**src/rtl/clock_set_ctrl.sv**
```systemverilog
// clock_set_ctrl: set-mode FSM that edits shadow time/date values and commits them to the live counters
module clock_set_ctrl #(
    parameter int BLINK_HALF = 25000000
) (
    input  logic       clk,
    input  logic       rst_n,
    input  logic       btn_mode,
    input  logic       btn_next,
    input  logic       btn_inc,
    input  logic       btn_dec,
    input  logic       sel,
    input  logic [5:0] cur_sec,
    input  logic [5:0] cur_min,
    input  logic [5:0] cur_hour,
    input  logic [5:0] cur_day,
    input  logic [5:0] cur_month,
    input  logic [9:0] cur_year,
    output logic       set_mode,
    output logic [1:0] set_select,
    output logic       blink,
    output logic       load,
    output logic [5:0] new_sec,
    output logic [5:0] new_min,
    output logic [5:0] new_hour,
    output logic [5:0] new_day,
    output logic [5:0] new_month,
    output logic [9:0] new_year
);
    localparam int CW = BLINK_HALF > 1 ? $clog2(BLINK_HALF) : 1;
    typedef enum logic [1:0] {IDLE, EDIT, COMMIT} state_t;
    state_t state_q, state_d;
    logic [3:0] btn_q, btn_d, btn_in, e;
    logic arm_q, arm_d, set_mode_q, set_mode_d, blink_q, blink_d, load_q, load_d;
    logic [1:0] sel_idx_q, sel_idx_d;
    logic [CW-1:0] cnt_q, cnt_d;
    logic [5:0] sec_q, sec_d, min_q, min_d, hour_q, hour_d, day_q, day_d, mon_q, mon_d, dm;
    logic [9:0] year_q, year_d;
    logic up, dn, f0, f1, f2;
    // Wrapping step of v within lo..hi; out-of-range values wrap as if at the bound
    function automatic logic [9:0] step(input logic [9:0] v, input logic [9:0] lo,
                                        input logic [9:0] hi, input logic u, input logic d);
        return u ? (v >= hi ? lo : v + 10'd1) : d ? (v <= lo ? hi : v - 10'd1) : v;
    endfunction
    // Days in month m of calendar year y + 2025
    function automatic logic [5:0] dmax(input logic [5:0] m, input logic [9:0] y);
        logic [11:0] yy;
        logic leap;
        yy = {2'b00, y} + 12'd2025;
        leap = (yy[1:0] == 2'b00) && ((yy % 12'd100 != 12'd0) || (yy % 12'd400 == 12'd0));
        return m == 6'd2 ? (leap ? 6'd29 : 6'd28) :
               (m == 6'd4 || m == 6'd6 || m == 6'd9 || m == 6'd11) ? 6'd30 : 6'd31;
    endfunction
    // Edges are gated by arm_q so a button held through reset release is not seen as pressed
    assign btn_in = {btn_mode, btn_next, btn_inc, btn_dec};
    assign e = btn_in & ~btn_q & {4{arm_q}};
    assign up = e[1] & ~e[0];
    assign dn = e[0] & ~e[1];
    assign f0 = sel_idx_q == 2'd0;
    assign f1 = sel_idx_q == 2'd1;
    assign f2 = sel_idx_q == 2'd2;
    // Next-state: mode handling, field editing with wrap and day clamp, blink timing
    always_comb begin
        state_d = state_q;
        btn_d = btn_in;
        arm_d = 1'b1;
        set_mode_d = set_mode_q;
        sel_idx_d = sel_idx_q;
        blink_d = blink_q;
        cnt_d = cnt_q;
        load_d = 1'b0;
        sec_d = sec_q;
        min_d = min_q;
        hour_d = hour_q;
        day_d = day_q;
        mon_d = mon_q;
        year_d = year_q;
        dm = dmax(mon_q, year_q);
        if (state_q == IDLE) begin
            if (e[3]) begin
                state_d = EDIT;
                set_mode_d = 1'b1;
                sel_idx_d = 2'd0;
                cnt_d = '0;
                blink_d = 1'b0;
                sec_d = cur_sec;
                min_d = cur_min;
                hour_d = cur_hour;
                day_d = cur_day;
                mon_d = cur_month;
                year_d = cur_year;
            end
        end else if (state_q == EDIT) begin
            if (e[3]) begin
                state_d = COMMIT;
                load_d = 1'b1;
                blink_d = 1'b0;
            end else begin
                cnt_d = cnt_q == CW'(BLINK_HALF - 1) ? '0 : cnt_q + CW'(1);
                blink_d = cnt_q == CW'(BLINK_HALF - 1) ? ~blink_q : blink_q;
                sel_idx_d = e[2] ? (f2 ? 2'd0 : sel_idx_q + 2'd1) : sel_idx_q;
                if (!sel) begin
                    sec_d = 6'(step({4'b0, sec_q}, 10'd0, 10'd59, up & f0, dn & f0));
                    min_d = 6'(step({4'b0, min_q}, 10'd0, 10'd59, up & f1, dn & f1));
                    hour_d = 6'(step({4'b0, hour_q}, 10'd0, 10'd23, up & f2, dn & f2));
                end else begin
                    mon_d = 6'(step({4'b0, mon_q}, 10'd1, 10'd12, up & f1, dn & f1));
                    year_d = step(year_q, 10'd0, 10'd974, up & f2, dn & f2);
                    dm = dmax(mon_d, year_d);
                    day_d = 6'(step({4'b0, day_q}, 10'd1, {4'b0, dm}, up & f0, dn & f0));
                    if ((f1 | f2) && (up | dn) && day_q > dm) day_d = dm;
                end
            end
        end else begin
            state_d = IDLE;
            set_mode_d = 1'b0;
        end
    end
    // State and registered outputs
    always_ff @(posedge clk) begin
        if (!rst_n) begin
            state_q <= IDLE;
            btn_q <= '0;
            arm_q <= 1'b0;
            set_mode_q <= 1'b0;
            sel_idx_q <= 2'd0;
            blink_q <= 1'b0;
            cnt_q <= '0;
            load_q <= 1'b0;
            sec_q <= 6'd0;
            min_q <= 6'd0;
            hour_q <= 6'd0;
            day_q <= 6'd1;
            mon_q <= 6'd1;
            year_q <= 10'd0;
        end else begin
            state_q <= state_d;
            btn_q <= btn_d;
            arm_q <= arm_d;
            set_mode_q <= set_mode_d;
            sel_idx_q <= sel_idx_d;
            blink_q <= blink_d;
            cnt_q <= cnt_d;
            load_q <= load_d;
            sec_q <= sec_d;
            min_q <= min_d;
            hour_q <= hour_d;
            day_q <= day_d;
            mon_q <= mon_d;
            year_q <= year_d;
        end
    end
    assign set_mode = set_mode_q;
    assign set_select = sel_idx_q;
    assign blink = blink_q;
    assign load = load_q;
    assign new_sec = sec_q;
    assign new_min = min_q;
    assign new_hour = hour_q;
    assign new_day = day_q;
    assign new_month = mon_q;
    assign new_year = year_q;
endmodule

```
**config.mk**
```make
export PLATFORM = ihp-sg13g2
export DESIGN_NAME = clock_set_ctrl
export DESIGN_NICKNAME = d
export VERILOG_FILES = /design/src/rtl/clock_set_ctrl.sv
export SDC_FILE = /design/constraint.sdc
export NUM_CORES = 1
export LEC_CHECK = 0
export BUFFER_PORTS_ARGS = -buffer_cell sg13g2_buf_4
export CORE_AREA = 18 18 273 149
export DETAILED_ROUTE_END_ITERATION = 16
export DIE_AREA = 0 0 291 167
export PLACE_DENSITY = 0.64
export SLEW_MARGIN = 20
export SYNTH_ARGS = -nofsm -noshare
export SYNTH_HDL_FRONTEND = slang
export SYNTH_SLANG_ARGS = --single-unit
```
**constraint.sdc**
```tcl
create_clock -name clk -period 3.8 [get_ports clk]
set_clock_uncertainty 0.1 [all_clocks]
set_input_delay 0.76 -clock clk [delete_from_list [all_inputs] [get_ports clk]]
set_output_delay 0.76 -clock clk [all_outputs]
set_load 0.05 [all_outputs]
```
==> out/qor.json, run 1 <==
{
  "run_status": {
    "status": "finished, violations left",
    "violated_checks": "max-fanout violations"
  },
  "synthesis": {
    "synth.cell_area_sq_um": 12880,
    "synthDominantCellAreaShare": 0.2929,
    "postSynthAreaPerCell_sq_um": 12.47,
    "postSynthRegisterBits": 77,
    "synth.area.top_cells": "sg13g2_dfrbpq_1 (29%), sg13g2_nor2_1 (8.7%), sg13g2_a21oi_1 (7.5%)",
    "netlist.top_cell.by_area": "sg13g2_dfrbpq_1",
    "synth_ff_type": "sg13g2_dfrbpq_1",
    "synth.distinct_cells": 41,
    "synth.yosys.seq_area_share": 0.2929,
    "ys_warn_count": 1,
    "synthesis.instances": 1033
  },
  "route": {
    "total_wirelength_of_the_detailed_routed_design_um": 34210,
    "vias": 8119,
    "route.detailed.drc": 0,
    "antenna_violation_net_count_after_detailed_routing": 0,
    "post_drt_via_cell_ratio": 6.160,
    "post_drt_wl_per_cell_um": 25.95,
    "drtIter0Drc": 512,
    "count_of_tritonroute_iterations_in_the_first_routing_pass": 5
  },
  "placed_design": {
    "place_congestion": 0.5267,
    "post-dp-hpwl_um": 27240,
    "place.detailed.instances": 1262,
    "detailed_place.area_sq_um": 14960,
    "port_buffers": 91
  },
  "worst_setup_path": {
    "crit_path_end_kind": "flip-flop",
    "cp_cell_sequence": "buf_16, nand2b_2, nor4_2, buf_2, buf_1, and4_1, a21o_1, a221oi_1, o21ai_1, buf_1, and4_1, or4_1, a21oi_2, a221oi_1, buf_2, nand3_1, a221oi_1, buf_1, o21ai_1, mux2_1, a221oi_1, buf_2, a22oi_1, a21o_1",
    "kind_of_cell_adding_the_most_delay_to_the_critical_path": "compound AO/OA/AOI/OAI gates",
    "timing.critical_path.arrival_ns": 3.82,
    "critical_path.n_buffers_inverters": 7,
    "ff2ff_path_depth": 21,
    "critical_path.most_common_cell": "sg13g2_a221oi_1",
    "worst-path-max-fanout": 7,
    "worst_path_largest_cell_delay_ns": 0.19,
    "critical_path_depth": 24,
    "cp_data_required_time_ns": 3.88,
    "critical_path.slowest_cell": "sg13g2_and4_1",
    "worstSetupPathType": "input port to flip-flop",
    "worst_setup_path_start_kind": "input port"
  },
  "finish": {
    "finalNonFillerCells": 1318,
    "diodes": 0,
    "syn_to_final_growth_pct": 26.14,
    "num-nets-final": 1364,
    "fraction_of_final_layout_cells_sized_beyond_drive_strength_1": 0.1396,
    "design_area_sq_um": 16250
  },
  "timing": {
    "final_max_slew_viol_count": 0,
    "worstMarginPinSlew_ns": 0.5333,
    "max_slew_margin": 0.7873,
    "period_needed_ns": 3.735,
    "drv_fanout": 1,
    "final_report_setup_violation_count": 0,
    "grt_setup_unrepaired": "yes",
    "timing_hold_violations_final": 0,
    "timing.final.crit_share": 0.9829,
    "max_freq_mhz": 267.7
  },
  "grt": {
    "grt_first_pass_wirelength_um": 51980,
    "grt_max_degree": 17,
    "total_overflow_reported_by_the_global_router": 0,
    "grt_antenna_before_repair": 0,
    "first_global_vias": 8148,
    "groute.usage.overall": 0.09002
  },
  "clock_tree": {
    "postCtsHoldBufs": 0,
    "cts-buffers-inserted": 17,
    "cts_htree_levels": 4,
    "clk_latency_worst_skew_pair_ns": 0.31,
    "clock_tree_sinks": 77,
    "clock_root_cell": "sg13g2_buf_8",
    "worst_setup_hold_path_clk_slew_ns": 0.03,
    "cts_tree": "built",
    "clockBufferDepth": 2
  },
  "floorplanning": {
    "initial_core_util": 0.3940,
    "total_die_area_sq_um": 48600,
    "num_ports": 92,
    "core.rowCount": 34,
    "die-height_um": 167,
    "core_region_area_sq_um": 32700,
    "die_x_um": 291,
    "tapcell.inserted": 0
  },
  "worst_hold_path": {
    "hold_path.class": "flip-flop to flip-flop",
    "min_path_cells": 1
  },
  "power_and_ir_drop": {
    "powerDensity_nw_per_um2": 157.3,
    "leakage_nw": 1111,
    "largest_vdd_supply_drop_uv": 6655
  },
  "job": {
    "max_cap_violations": 0
  }
}
-- stage by stage --
step | util | power, mW | hold slack [ns] | setup WS, ns | setup TNS (ns)
2_1_floorplan | - | 1.466 | 0.1528 | 0.06152 | 0
3_3_place_gp | 0.4575 | 1.607 | 0.1783 | -0.1657 | -0.7990
3_5_place_dp | 0.4575 | 1.611 | 0.1789 | -0.2676 | -1.431
4_1_cts | 0.4809 | 2.550 | 0.1871 | 0.04906 | 0
5_1_grt | 0.4969 | 2.656 | 0.2063 | -0.1548 | -0.7455
6_report | 0.4969 | 2.555 | 0.1928 | 0.06513 | 0
-- layout by cell type (no fill, tap or decap), drive strengths merged, types with 22 or more instances in the layout --
cell type  instances
nor4              27
nand2             69
nor2             158
tiehi             77
and2              42
nand3             36
nand2b            30
nor2b             22
buf              322
a221oi            35
a21oi            109
nor3              52
a22oi             28
dfrbpq            77
inv               31
o21ai             82
a21o              23
-- final timing paths --
kind | start | to | slack, ns
hold reg to reg | btn_q[3] | state_q[1] | 0.19
hold / removal | btn_q[3] | state_q[1] | 0.19
setup reg to reg | set_select[1] | new_day[2] | 0.10
setup / recovery | btn_dec | new_day[2] | 0.07
-- kinds of logic after synthesis --
logic type	synth area share
XOR/XNOR	0.02479
AO/OA/AOI/OAI	0.2215
buffers and inverters	0.1017
multiplexers	0.01127
AND/OR/NAND/NOR	0.3473
other	0.0005635
flip-flops	0.2929
-- registers in the layout, summed over array words and instances, names as in the netlist, 2 cells and up --
signal and flops:
set_select 2, btn_q 4, new_month 6, new_hour 6, cnt_q 25, new_year 10
new_min 6, new_day 6, state_q 2, new_sec 6
-- cell type report --
type,count,area [sq um]
fill,1985,16450
multi-input combinational,811,7931
sequential,77,3772
timing repair buffer,305,3063
clock buffer,17,749.3
tie,77,558.8
inverter,28,157.9
clock inverter,3,16.33
-- report_power, final --
group	switching [mW]	internal [mW]
clock	0.297	0.633
combinational	0.281	0.182
sequential	0.0274	1.13
-- synth_stat cells (19+ instances only) --
cell,number
sg13g2_a21o_1,23
sg13g2_a21oi_1,106
sg13g2_a221oi_1,35
sg13g2_a22oi_1,28
sg13g2_and2_1,41
sg13g2_buf_1,74
sg13g2_buf_4,19
sg13g2_dfrbpq_1,77
sg13g2_inv_1,27
sg13g2_nand2_1,68
sg13g2_nand2b_1,29
sg13g2_nand3_1,36
sg13g2_nor2_1,155
sg13g2_nor2b_1,19
sg13g2_nor3_1,49
sg13g2_nor4_1,25
sg13g2_o21ai_1,82
-- per-layer routing --
layer | routed length, um | vias up | share of wire | global-route usage
Metal3 | 18390 | 252 | 0.54 | 0.1829
Metal1 | - | 4164 | - | -
Metal5 | 113 | - | 0.0033 | 0
Metal4 | 1125 | 18 | 0.033 | 0.001691
Metal2 | 14580 | 3685 | 0.43 | 0.1733
-- timing repair --
action | in CTS | in global routing
setup buffers | 0 | 36
endpoints found under the setup margin | 0 | 6
gates resized for setup | 0 | 39
No activity file was read; power rests on OpenSTA's default activity.
==> run 2: changes to the inputs <==
--- a/config.mk
+++ b/config.mk
@@ -5,11 +5,12 @@
 export SDC_FILE = /design/constraint.sdc
 export NUM_CORES = 1
 export LEC_CHECK = 0
+export ABC_AREA = 1
 export BUFFER_PORTS_ARGS = -buffer_cell sg13g2_buf_4
-export CORE_AREA = 18 18 273 149
+export CORE_AREA = 18 18 250 138
 export DETAILED_ROUTE_END_ITERATION = 16
-export DIE_AREA = 0 0 291 167
-export PLACE_DENSITY = 0.64
+export DIE_AREA = 0 0 268 156
+export PLACE_DENSITY = 0.65
 export SLEW_MARGIN = 20
 export SYNTH_ARGS = -nofsm -noshare
 export SYNTH_HDL_FRONTEND = slang
==> run 2 against run 1 <==
  * The flow finishes with violations (max-fanout violations, negative setup slack)
  * Flip-flop and latch count unchanged
  * Final area down 12%
  * Clock power decreased by 1%
  * Critical path depth increased by 19
  * Fmax shrank 6.5%
  * Die area down 14%
  * Combinational power grew 24%
  * Final cell count is 8.6% lower
  * Via count fell by 16%
  * Sequential share of layout area up 3.2 points
  * Critical path type unchanged
==> out/qor.json, run 2 <==
{
  "synthesis": {
    "ys_warn_count": {"value": 1, "change": "unchanged"},
    "synth.yosys.seq_area_share": {"value": 0.3538, "change": "+0.06088"},
    "synth-compound-area-share": {"value": 0.1914, "change": "-0.03011"},
    "synth.cell_area": {"value": 10660, "unit": "sq um", "change": "-17%"},
    "synth_simple_gate_area_frac": {"value": 0.3289, "change": "-0.01834"},
    "yosys.area_share.xor_xnor": {"value": 0.02723, "change": "+0.002431"},
    "synthDominantCellAreaShare": {"value": 0.3538, "change": "+0.06088"},
    "postSynthRegisterBits": {"value": 77, "change": "unchanged"},
    "postSynthAreaPerCell": {"value": 11.78, "unit": "sq um", "change": "-5.5%"},
    "synth.cells.most_frequent": "sg13g2_inv_1 (146), sg13g2_nand2_1 (137), sg13g2_nor2_1 (121)",
    "netlist.top_cell.by_area": "sg13g2_dfrbpq_1",
    "synth_comb_area_leader": "simple AND/OR/NAND/NOR gates",
    "post-synth-top-count-cell": "sg13g2_inv_1",
    "synth_ff_type": "sg13g2_dfrbpq_1",
    "synthesis.instances": {"value": 905, "change": "-12%"},
    "synth.distinct_cells": {"value": 30, "change": "-27%"},
    "synth.area.top_cells": "sg13g2_dfrbpq_1 (35%), sg13g2_nand2_1 (9.3%), sg13g2_nor2_1 (8.2%)",
    "synth.mux.area_fraction": {"value": 0, "change": "-0.01127"}
  },
  "finish": {
    "diodes": {"value": 0, "change": "unchanged"},
    "multi_input_area": {"value": 5944, "unit": "sq um", "change": "-25%"},
    "design_area": {"value": 14300, "unit": "sq um", "change": "-12%"},
    "most_common_library_cell_in_the_layout_ignoring_fill_and_taps": "sg13g2_inv_1",
    "num-fill-cells": {"value": 1647, "change": "-17%"},
    "register_area": {"value": 3772, "unit": "sq um", "change": "unchanged"},
    "registers.top_by_ff_count": "cnt_q",
    "num-nets-final": {"value": 1250, "change": "-8.4%"},
    "fraction_of_final_layout_cells_sized_beyond_drive_strength_1": {"value": 0.1503, "change": "+0.01073"},
    "largest_register_ff_count": {"value": 25, "change": "unchanged"},
    "finalNonFillerCells": {"value": 1204, "change": "-8.6%"},
    "mostFrequentLayoutCells": "sg13g2_inv_1 (149), sg13g2_buf_1 (132), sg13g2_nor2_1 (118)",
    "syn_to_final_growth_pct": 34.08
  },
  "timing": {
    "final_report_setup_violation_count": {"value": 6, "change": "+6"},
    "drv_fanout": {"value": 1, "change": "unchanged"},
    "max_slew_margin": {"value": 0.8209, "change": "+0.03361"},
    "final.setup.tns": {"value": -1.101, "unit": "ns", "change": "-1.101 ns"},
    "final_max_slew_viol_count": {"value": 0, "change": "unchanged"},
    "grt_setup_unrepaired": "yes",
    "worstMarginPinSlew": {"value": 0.4491, "unit": "ns", "change": "-0.08428 ns"},
    "worst_slack": {"value": -0.1959, "unit": "ns", "change": "-0.2610 ns"},
    "max_freq": {"value": 250.3, "unit": "MHz", "change": "-6.5%"},
    "fin_worst_hold_slack": {"value": 0.1980, "unit": "ns", "change": "+0.005234 ns"},
    "period_needed": {"value": 3.996, "unit": "ns", "change": "+0.2610 ns"},
    "timing.final.crit_share": {"value": 1.052, "change": "+0.06869"},
    "timing_hold_violations_final": {"value": 0, "change": "unchanged"}
  },
  "worst_setup_path": {
    "kind_of_cell_adding_the_most_delay_to_the_critical_path": "simple AND/OR/NAND/NOR gates",
    "worstReg2RegEnd": "new_day[3]",
    "worstReg2RegStart": "arm_q",
    "critical_path.n_buffers_inverters": {"value": 8, "change": "+1"},
    "worstSetupPathType": "input port to flip-flop",
    "critical_path.startpoint": "btn_inc",
    "critical_path_depth": {"value": 43, "change": "+79%"},
    "ff2ff_path_depth": {"value": 42, "change": "+100%"},
    "critical_path.most_common_cell": "sg13g2_nand2_2",
    "worst_setup_path_start_kind": "input port",
    "reg2reg_setup_slack": {"value": -0.01, "unit": "ns", "change": "-0.11 ns"},
    "cp-endpoint": "new_day[3]",
    "cp_data_required_time": {"value": 3.86, "unit": "ns", "change": "-0.02 ns"},
    "critical_path.slowest_cell": "sg13g2_o21ai_1",
    "worst_path_largest_cell_delay": {"value": 0.18, "unit": "ns", "change": "about the same"},
    "timing.critical_path.arrival": {"value": 4.06, "unit": "ns", "change": "+0.24 ns"},
    "worst-path-max-fanout": {"value": 5, "change": "-2"},
    "crit_path_end_kind": "flip-flop"
  },
  "floorplanning": {
    "initial_core_util": {"value": 0.3933, "change": "-0.0006303"},
    "core_region_area": {"value": 27110, "unit": "sq um", "change": "-17%"},
    "die_x": {"value": 268, "unit": "um", "change": "-7.9%"},
    "tapcell.inserted": {"value": 0, "change": "unchanged"},
    "total_die_area": {"value": 41810, "unit": "sq um", "change": "-14%"},
    "core.rowCount": {"value": 31, "change": "-8.8%"},
    "die-height": {"value": 156, "unit": "um", "change": "-6.6%"},
    "num_ports": {"value": 92, "change": "unchanged"}
  },
  "placed_design": {
    "post-dp-hpwl": {"value": 23420, "unit": "um", "change": "-14%"},
    "pre_cts_ws": {"value": -0.4469, "unit": "ns", "change": "-0.1793 ns"},
    "place_congestion": {"value": 0.5180, "change": "-1.7%"},
    "detailed_place.area": {"value": 13080, "unit": "sq um", "change": "-13%"},
    "port_buffers": {"value": 91, "change": "unchanged"},
    "place.detailed.instances": {"value": 1144, "change": "-9.4%"}
  },
  "power_and_ir_drop": {
    "largest_vdd_supply_drop": {"value": 5252, "unit": "uV", "change": "-21%"},
    "powerDensity": {"value": 187.4, "unit": "nW/um^2", "change": "+19%"},
    "leakage": {"value": 870.3, "unit": "nW", "change": "-22%"}
  },
  "run_status": {
    "violated_checks": "max-fanout violations, negative setup slack",
    "status": "finished, violations left"
  },
  "route": {
    "post_drt_via_cell_ratio": {"value": 5.672, "change": "-7.9%"},
    "count_of_tritonroute_iterations_in_the_first_routing_pass": {"value": 4, "change": "-1"},
    "total_wirelength_of_the_detailed_routed_design": {"value": 28890, "unit": "um", "change": "-16%"},
    "route.detailed.drc": {"value": 0, "change": "unchanged"},
    "drtIter0Drc": {"value": 334, "change": "-35%"},
    "antenna_violation_net_count_after_detailed_routing": {"value": 0, "change": "unchanged"},
    "post_drt_wl_per_cell": {"value": 23.99, "unit": "um", "change": "-7.5%"},
    "vias": {"value": 6829, "change": "-16%"}
  },
  "clock_tree": {
    "clk_latency_worst_skew_pair": {"value": 0.30, "unit": "ns", "change": "about the same"},
    "postCtsHoldBufs": {"value": 0, "change": "unchanged"},
    "cts_htree_levels": {"value": 4, "change": "unchanged"},
    "cts_tree": "built",
    "clock_tree_sinks": {"value": 77, "change": "unchanged"},
    "clockBufferDepth": {"value": 2, "change": "unchanged"},
    "clock_root_cell": "sg13g2_buf_8",
    "cts-buffers-inserted": {"value": 17, "change": "unchanged"},
    "worst_setup_hold_path_clk_slew": {"value": 0.03, "unit": "ns", "change": "about the same"}
  },
  "grt": {
    "total_overflow_reported_by_the_global_router": {"value": 0, "change": "unchanged"},
    "grt_antenna_before_repair": {"value": 0, "change": "unchanged"},
    "first_global_vias": {"value": 7182, "change": "-12%"},
    "grt_max_degree": {"value": 17, "change": "unchanged"},
    "grt_first_pass_wirelength": {"value": 45040, "unit": "um", "change": "-13%"},
    "groute.usage.overall": {"value": 0.09178, "change": "+0.001764"}
  },
  "worst_hold_path": {
    "hold_path.class": "flip-flop to flip-flop"
  },
  "job": {
    "max_cap_violations": {"value": 0, "change": "unchanged"}
  }
}
## run 2: changes by cell type in the layout (fill, tap and decap cells not counted), sizes merged, moves of 11 or more
| cell | before | now |
|---|---|---|
| nand2 | 69 | 160 |
| nor2 | 158 | 125 |
| nor4 | 27 | 10 |
| a21o | 23 | 6 |
| nor3 | 52 | 38 |
| o21ai | 82 | 68 |
| buf | 322 | 249 |
| and2 | 42 | 4 |
| nor2b | 22 | 9 |
| a21oi | 109 | 98 |
| a22oi | 28 | 6 |
| nand2b | 30 | 14 |
| inv | 31 | 153 |
| or2 | 14 | 0 |
## run 2: stage by stage
step	util	total power [mW]
finish	0.5274	2.679
global route	0.5274	2.784
CTS	0.5213	2.659
detailed placement	0.4824	1.716
global placement	0.4824	1.712
floorplan	-	1.517
## run 2: kinds of logic after synthesis
group / count (synthesis)
buffers and inverters: 179
other: 1
flip-flops: 77
XOR/XNOR: 20
AND/OR/NAND/NOR: 424
AO/OA/AOI/OAI: 204
## run 2: how the worst min path moves through the flow
stage | to | startpoint | cells past startpoint | slack, ns
after floorplan | cnt_q[22] | cnt_q[22] | 1 | 0.16
after global placement | cnt_q[22] | cnt_q[22] | 1 | 0.18
after detailed placement | cnt_q[6] | cnt_q[6] | 2 | 0.19
after CTS | cnt_q[6] | cnt_q[6] | 2 | 0.20
after global routing | cnt_q[6] | cnt_q[6] | 2 | 0.21
final | cnt_q[22] | cnt_q[22] | 1 | 0.20
## run 2: report_power, final
part / switching (mW) / internal, mW / total [mW]
registers: 0.0388 / 1.15 / 1.19
clock network: 0.287 / 0.632 / 0.920
logic: 0.355 / 0.217 / 0.572
## run 2: routing by layer
metal | vias up | GRT usage | routed length [um] | part of all wire
Metal5 | - | 0 | 27 | 0.00093
Metal4 | 6 | 0.001066 | 793 | 0.027
Metal3 | 164 | 0.1796 | 15380 | 0.53
Metal2 | 3109 | 0.1862 | 12690 | 0.44
Metal1 | 3550 | - | - | -
## run 2: cell type report
cell class              count  area share
clock buffers              17     0.05241
clock inverters             3    0.001142
inverters                 150     0.05812
multi-input cells         648      0.4157
flip-flops and latches     77      0.2638
tie cells                  77     0.03909
repair buffers            232      0.1697
## run 2: what timing repair did
action | CTS | global route
hold endpoints to repair | 0 | 0
setup endpoints to repair | 6 | 6
resized for setup | 14 | 21
cloned | 0 | 0
pin swaps | 18 | 19
setup buffers | 29 | 12
==> run 3: changes to the inputs <==
--- a/config.mk
+++ b/config.mk
@@ -11,6 +11,7 @@
 export DETAILED_ROUTE_END_ITERATION = 16
 export DIE_AREA = 0 0 268 156
 export PLACE_DENSITY = 0.65
+export SKIP_LAST_GASP = 1
 export SLEW_MARGIN = 20
 export SYNTH_ARGS = -nofsm -noshare
 export SYNTH_HDL_FRONTEND = slang
==> run 3 against run 2 <==
  * Register-to-register slack barely moved
  * The run still ends with max-fanout violations, negative setup slack unresolved
  * Final cell count barely moved
  * Sequential share of layout area barely moved
  * Sequential power barely moved
  * Final area barely moved
  * Combinational power barely moved
  * Die area did not move
  * Total power barely moved
  * Clock power barely moved
  * Critical path type unchanged
  * Critical path depth did not move
  * Largest cell class unchanged
==> out/qor.json, run 3 (synthesis results as in run 2) <==
{
  "timing": {
    "final_max_slew_viol_count": {"value": 0, "change": "unchanged"},
    "timing.final.crit_share": {"value": 1.055, "change": "+0.003687"},
    "drv_fanout": {"value": 1, "change": "unchanged"},
    "max_slew_margin": {"value": 0.8260, "change": "+0.005134"},
    "worst_slack": {"value": -0.2099, "unit": "ns", "change": "-0.01401 ns"},
    "final_report_setup_violation_count": {"value": 6, "change": "unchanged"},
    "timing_hold_violations_final": {"value": 0, "change": "unchanged"},
    "fin_worst_hold_slack": {"value": 0.2003, "unit": "ns", "change": "+0.002317 ns"},
    "worstMarginPinSlew": {"value": 0.4362, "unit": "ns", "change": "-0.01287 ns"},
    "max_freq": {"value": 249.4, "unit": "MHz", "change": "-0.35%"},
    "period_needed": {"value": 4.010, "unit": "ns", "change": "+0.01401 ns"},
    "grt_setup_unrepaired": "yes"
  },
  "worst_setup_path": {
    "worstSetupPathType": "input port to flip-flop",
    "critical_path.slowest_cell": "sg13g2_o21ai_1",
    "timing.critical_path.arrival": {"value": 4.08, "unit": "ns", "change": "+0.02 ns"},
    "reg2reg_setup_slack": {"value": -0.02, "unit": "ns", "change": "about the same"},
    "worstReg2RegStart": "arm_q",
    "worst_path_largest_cell_delay": {"value": 0.18, "unit": "ns", "change": "about the same"},
    "worstReg2RegEnd": "new_day[5]",
    "worst-path-max-fanout": {"value": 5, "change": "unchanged"},
    "critical_path.most_common_cell": "sg13g2_nand2_2",
    "crit_path_end_kind": "flip-flop",
    "ff2ff_path_depth": {"value": 42, "change": "unchanged"},
    "worst_setup_path_start_kind": "input port",
    "cp_data_required_time": {"value": 3.87, "unit": "ns", "change": "about the same"}
  },
  "worst_hold_path": {
    "whs_endpoint": "cnt_q[6]",
    "min_path_cells": {"value": 2, "change": "+1"},
    "hold_path.class": "flip-flop to flip-flop",
    "worstHoldStart": "cnt_q[6]"
  },
  "route": {
    "antenna_violation_net_count_after_detailed_routing": {"value": 0, "change": "unchanged"},
    "post_drt_wl_per_cell": {"value": 23.97, "unit": "um", "change": "about the same"},
    "vias": {"value": 6803, "change": "-0.38%"},
    "route.detailed.drc": {"value": 0, "change": "unchanged"},
    "post_drt_via_cell_ratio": {"value": 5.646, "change": "-0.46%"},
    "drtIter0Drc": {"value": 350, "change": "+4.8%"},
    "total_wirelength_of_the_detailed_routed_design": {"value": 28890, "unit": "um", "change": "about the same"},
    "route.metal3.wl": {"value": 15370, "unit": "um", "change": "about the same"},
    "metal4_wirelength_from_detailed_routing": {"value": 757, "unit": "um", "change": "-4.5%"},
    "count_of_tritonroute_iterations_in_the_first_routing_pass": {"value": 4, "change": "unchanged"},
    "metal2Wirelength": {"value": 12740, "unit": "um", "change": "+0.36%"}
  },
  "finish": {
    "diodes": {"value": 0, "change": "unchanged"},
    "finalNonFillerCells": {"value": 1205, "change": "+0.083%"},
    "syn_to_final_growth": {"value": 34.07, "unit": "%", "change": "about the same"},
    "registers.top_by_ff_count": "cnt_q",
    "mostFrequentLayoutCells": "sg13g2_inv_1 (149), sg13g2_buf_1 (133), sg13g2_nor2_1 (118)",
    "num-fill-cells": {"value": 1652, "change": "+0.30%"},
    "design_area": {"value": 14300, "unit": "sq um", "change": "about the same"},
    "largest_register_ff_count": {"value": 25, "change": "unchanged"},
    "most_common_library_cell_in_the_layout_ignoring_fill_and_taps": "sg13g2_inv_1",
    "fraction_of_final_layout_cells_sized_beyond_drive_strength_1": {"value": 0.1502, "change": "about the same"},
    "num-nets-final": {"value": 1251, "change": "+0.080%"},
    "multi_input_area": {"value": 5944, "unit": "sq um", "change": "unchanged"},
    "register_area": {"value": 3772, "unit": "sq um", "change": "unchanged"}
  },
  "floorplanning": {
    "core_region_area": {"value": 27110, "unit": "sq um", "change": "unchanged"},
    "die_x": {"value": 268, "unit": "um", "change": "unchanged"},
    "tapcell.inserted": {"value": 0, "change": "unchanged"},
    "total_die_area": {"value": 41810, "unit": "sq um", "change": "unchanged"},
    "initial_core_util": {"value": 0.3933, "change": "unchanged"},
    "core.rowCount": {"value": 31, "change": "unchanged"},
    "die-height": {"value": 156, "unit": "um", "change": "unchanged"},
    "num_ports": {"value": 92, "change": "unchanged"}
  },
  "clock_tree": {
    "cts_htree_levels": {"value": 4, "change": "unchanged"},
    "clk_latency_worst_skew_pair": {"value": 0.30, "unit": "ns", "change": "about the same"},
    "clock_tree_sinks": {"value": 77, "change": "unchanged"},
    "worst_setup_hold_path_clk_slew": {"value": 0.03, "unit": "ns", "change": "about the same"},
    "cts-buffers-inserted": {"value": 17, "change": "unchanged"},
    "clockBufferDepth": {"value": 2, "change": "unchanged"},
    "postCtsHoldBufs": {"value": 0, "change": "unchanged"},
    "cts_tree": "built",
    "clock_root_cell": "sg13g2_buf_8"
  },
  "grt": {
    "grt_max_degree": {"value": 17, "change": "unchanged"},
    "grt_antenna_before_repair": {"value": 0, "change": "unchanged"},
    "first_global_vias": {"value": 7183, "change": "+0.014%"},
    "groute.usage.overall": {"value": 0.09176, "change": "about the same"},
    "grt_first_pass_wirelength": {"value": 45020, "unit": "um", "change": "about the same"},
    "total_overflow_reported_by_the_global_router": {"value": 0, "change": "unchanged"}
  },
  "power_and_ir_drop": {
    "power_switching_share": {"value": 0.2547, "change": "+0.0004038"},
    "largest_vdd_supply_drop": {"value": 5240, "unit": "uV", "change": "-0.23%"},
    "p_int": {"value": 1.995, "unit": "mW", "change": "-0.10%"},
    "sequential_share_of_power": {"value": 0.443, "change": "about the same"},
    "netSwitchingPower": {"value": 0.6821, "unit": "mW", "change": "+0.11%"},
    "leakage": {"value": 869.3, "unit": "nW", "change": "-0.11%"},
    "powerDensity": {"value": 187.3, "unit": "nW/um^2", "change": "about the same"},
    "clkPwrFrac": {"value": 0.344, "change": "about the same"},
    "pwr-share-comb": {"value": 0.213, "change": "about the same"}
  },
  "placed_design": {
    "place_congestion": {"value": 0.5180, "change": "unchanged"},
    "place.detailed.instances": {"value": 1144, "change": "unchanged"},
    "detailed_place.area": {"value": 13080, "unit": "sq um", "change": "unchanged"},
    "post-dp-hpwl": {"value": 23420, "unit": "um", "change": "unchanged"},
    "port_buffers": {"value": 91, "change": "unchanged"}
  },
  "run_status": {
    "status": "finished, violations left",
    "violated_checks": "max-fanout violations, negative setup slack"
  },
  "job": {
    "max_cap_violations": {"value": 0, "change": "unchanged"}
  }
}
## run 3: changes by cell type in the layout (fill, tap and decap cells not counted), sizes merged
cell,previous run,this run
buf,249,250
## run 3: power by group through the flow
| stage | logic, mW | registers (mW) | clock network [mW] |
|---|---|---|---|
| detailed placement | 0.520 | 1.20 | 0 |
| floorplan | 0.275 | 1.24 | 0 |
| CTS | 0.540 | 1.19 | 0.932 |
| global placement | 0.516 | 1.20 | 0 |
| global route | 0.622 | 1.19 | 0.966 |
| finish | 0.570 | 1.19 | 0.921 |
## run 3: layer usage
metal | global-route usage | up-vias | share of wire
Metal5 | 0 | - | 0.00083
Metal4 | 0.001066 | 4 | 0.026
Metal3 | 0.1796 | 153 | 0.53
Metal2 | 0.1861 | 3097 | 0.44
Metal1 | - | 3549 | -
## run 3: how the worst max path moves through the flow
stage / endpoint / startpoint / depth (start not counted)
floorplan: new_day[1] / btn_dec / 41
global placement: new_day[3] / btn_dec / 44
detailed placement: new_day[2] / btn_inc / 44
CTS: new_day[0] / btn_inc / 44
global route: new_day[4] / btn_dec / 41
finish: new_day[5] / btn_inc / 43
## run 3: cell type report
cell class	count	area share
clock buffers	17	0.05242
clock inverters	3	0.001142
inverters	150	0.05813
multi-input cells	648	0.4158
flip-flops and latches	77	0.2639
tie cells	77	0.03909
repair buffers	233	0.1696
## run 3: repair_timing
item	CTS	global route
gates cloned	0	0
resized for setup	13	21
pin swaps	18	18
setup endpoints to repair	6	6
setup buffers	29	13
## run 3: metrics by stage
stage	utilization	total power, mW	setup WS (ns)	setup TNS, ns
floorplan	-	1.517	-0.03960	-0.09374
global placement	0.4824	1.712	-0.2744	-1.306
detailed placement	0.4824	1.716	-0.4469	-2.513
CTS	0.5210	2.659	-0.06558	-0.2975
global route	0.5273	2.781	-0.4695	-2.762
finish	0.5273	2.678	-0.2099	-1.197
## run 3: worst max-delay path: cells and delay by family
kind	cells	cell delay (ns)
AND/OR/NAND/NOR	31	2.24
buffers and inverters	9	0.69
AO/OA/AOI/OAI	3	0.38
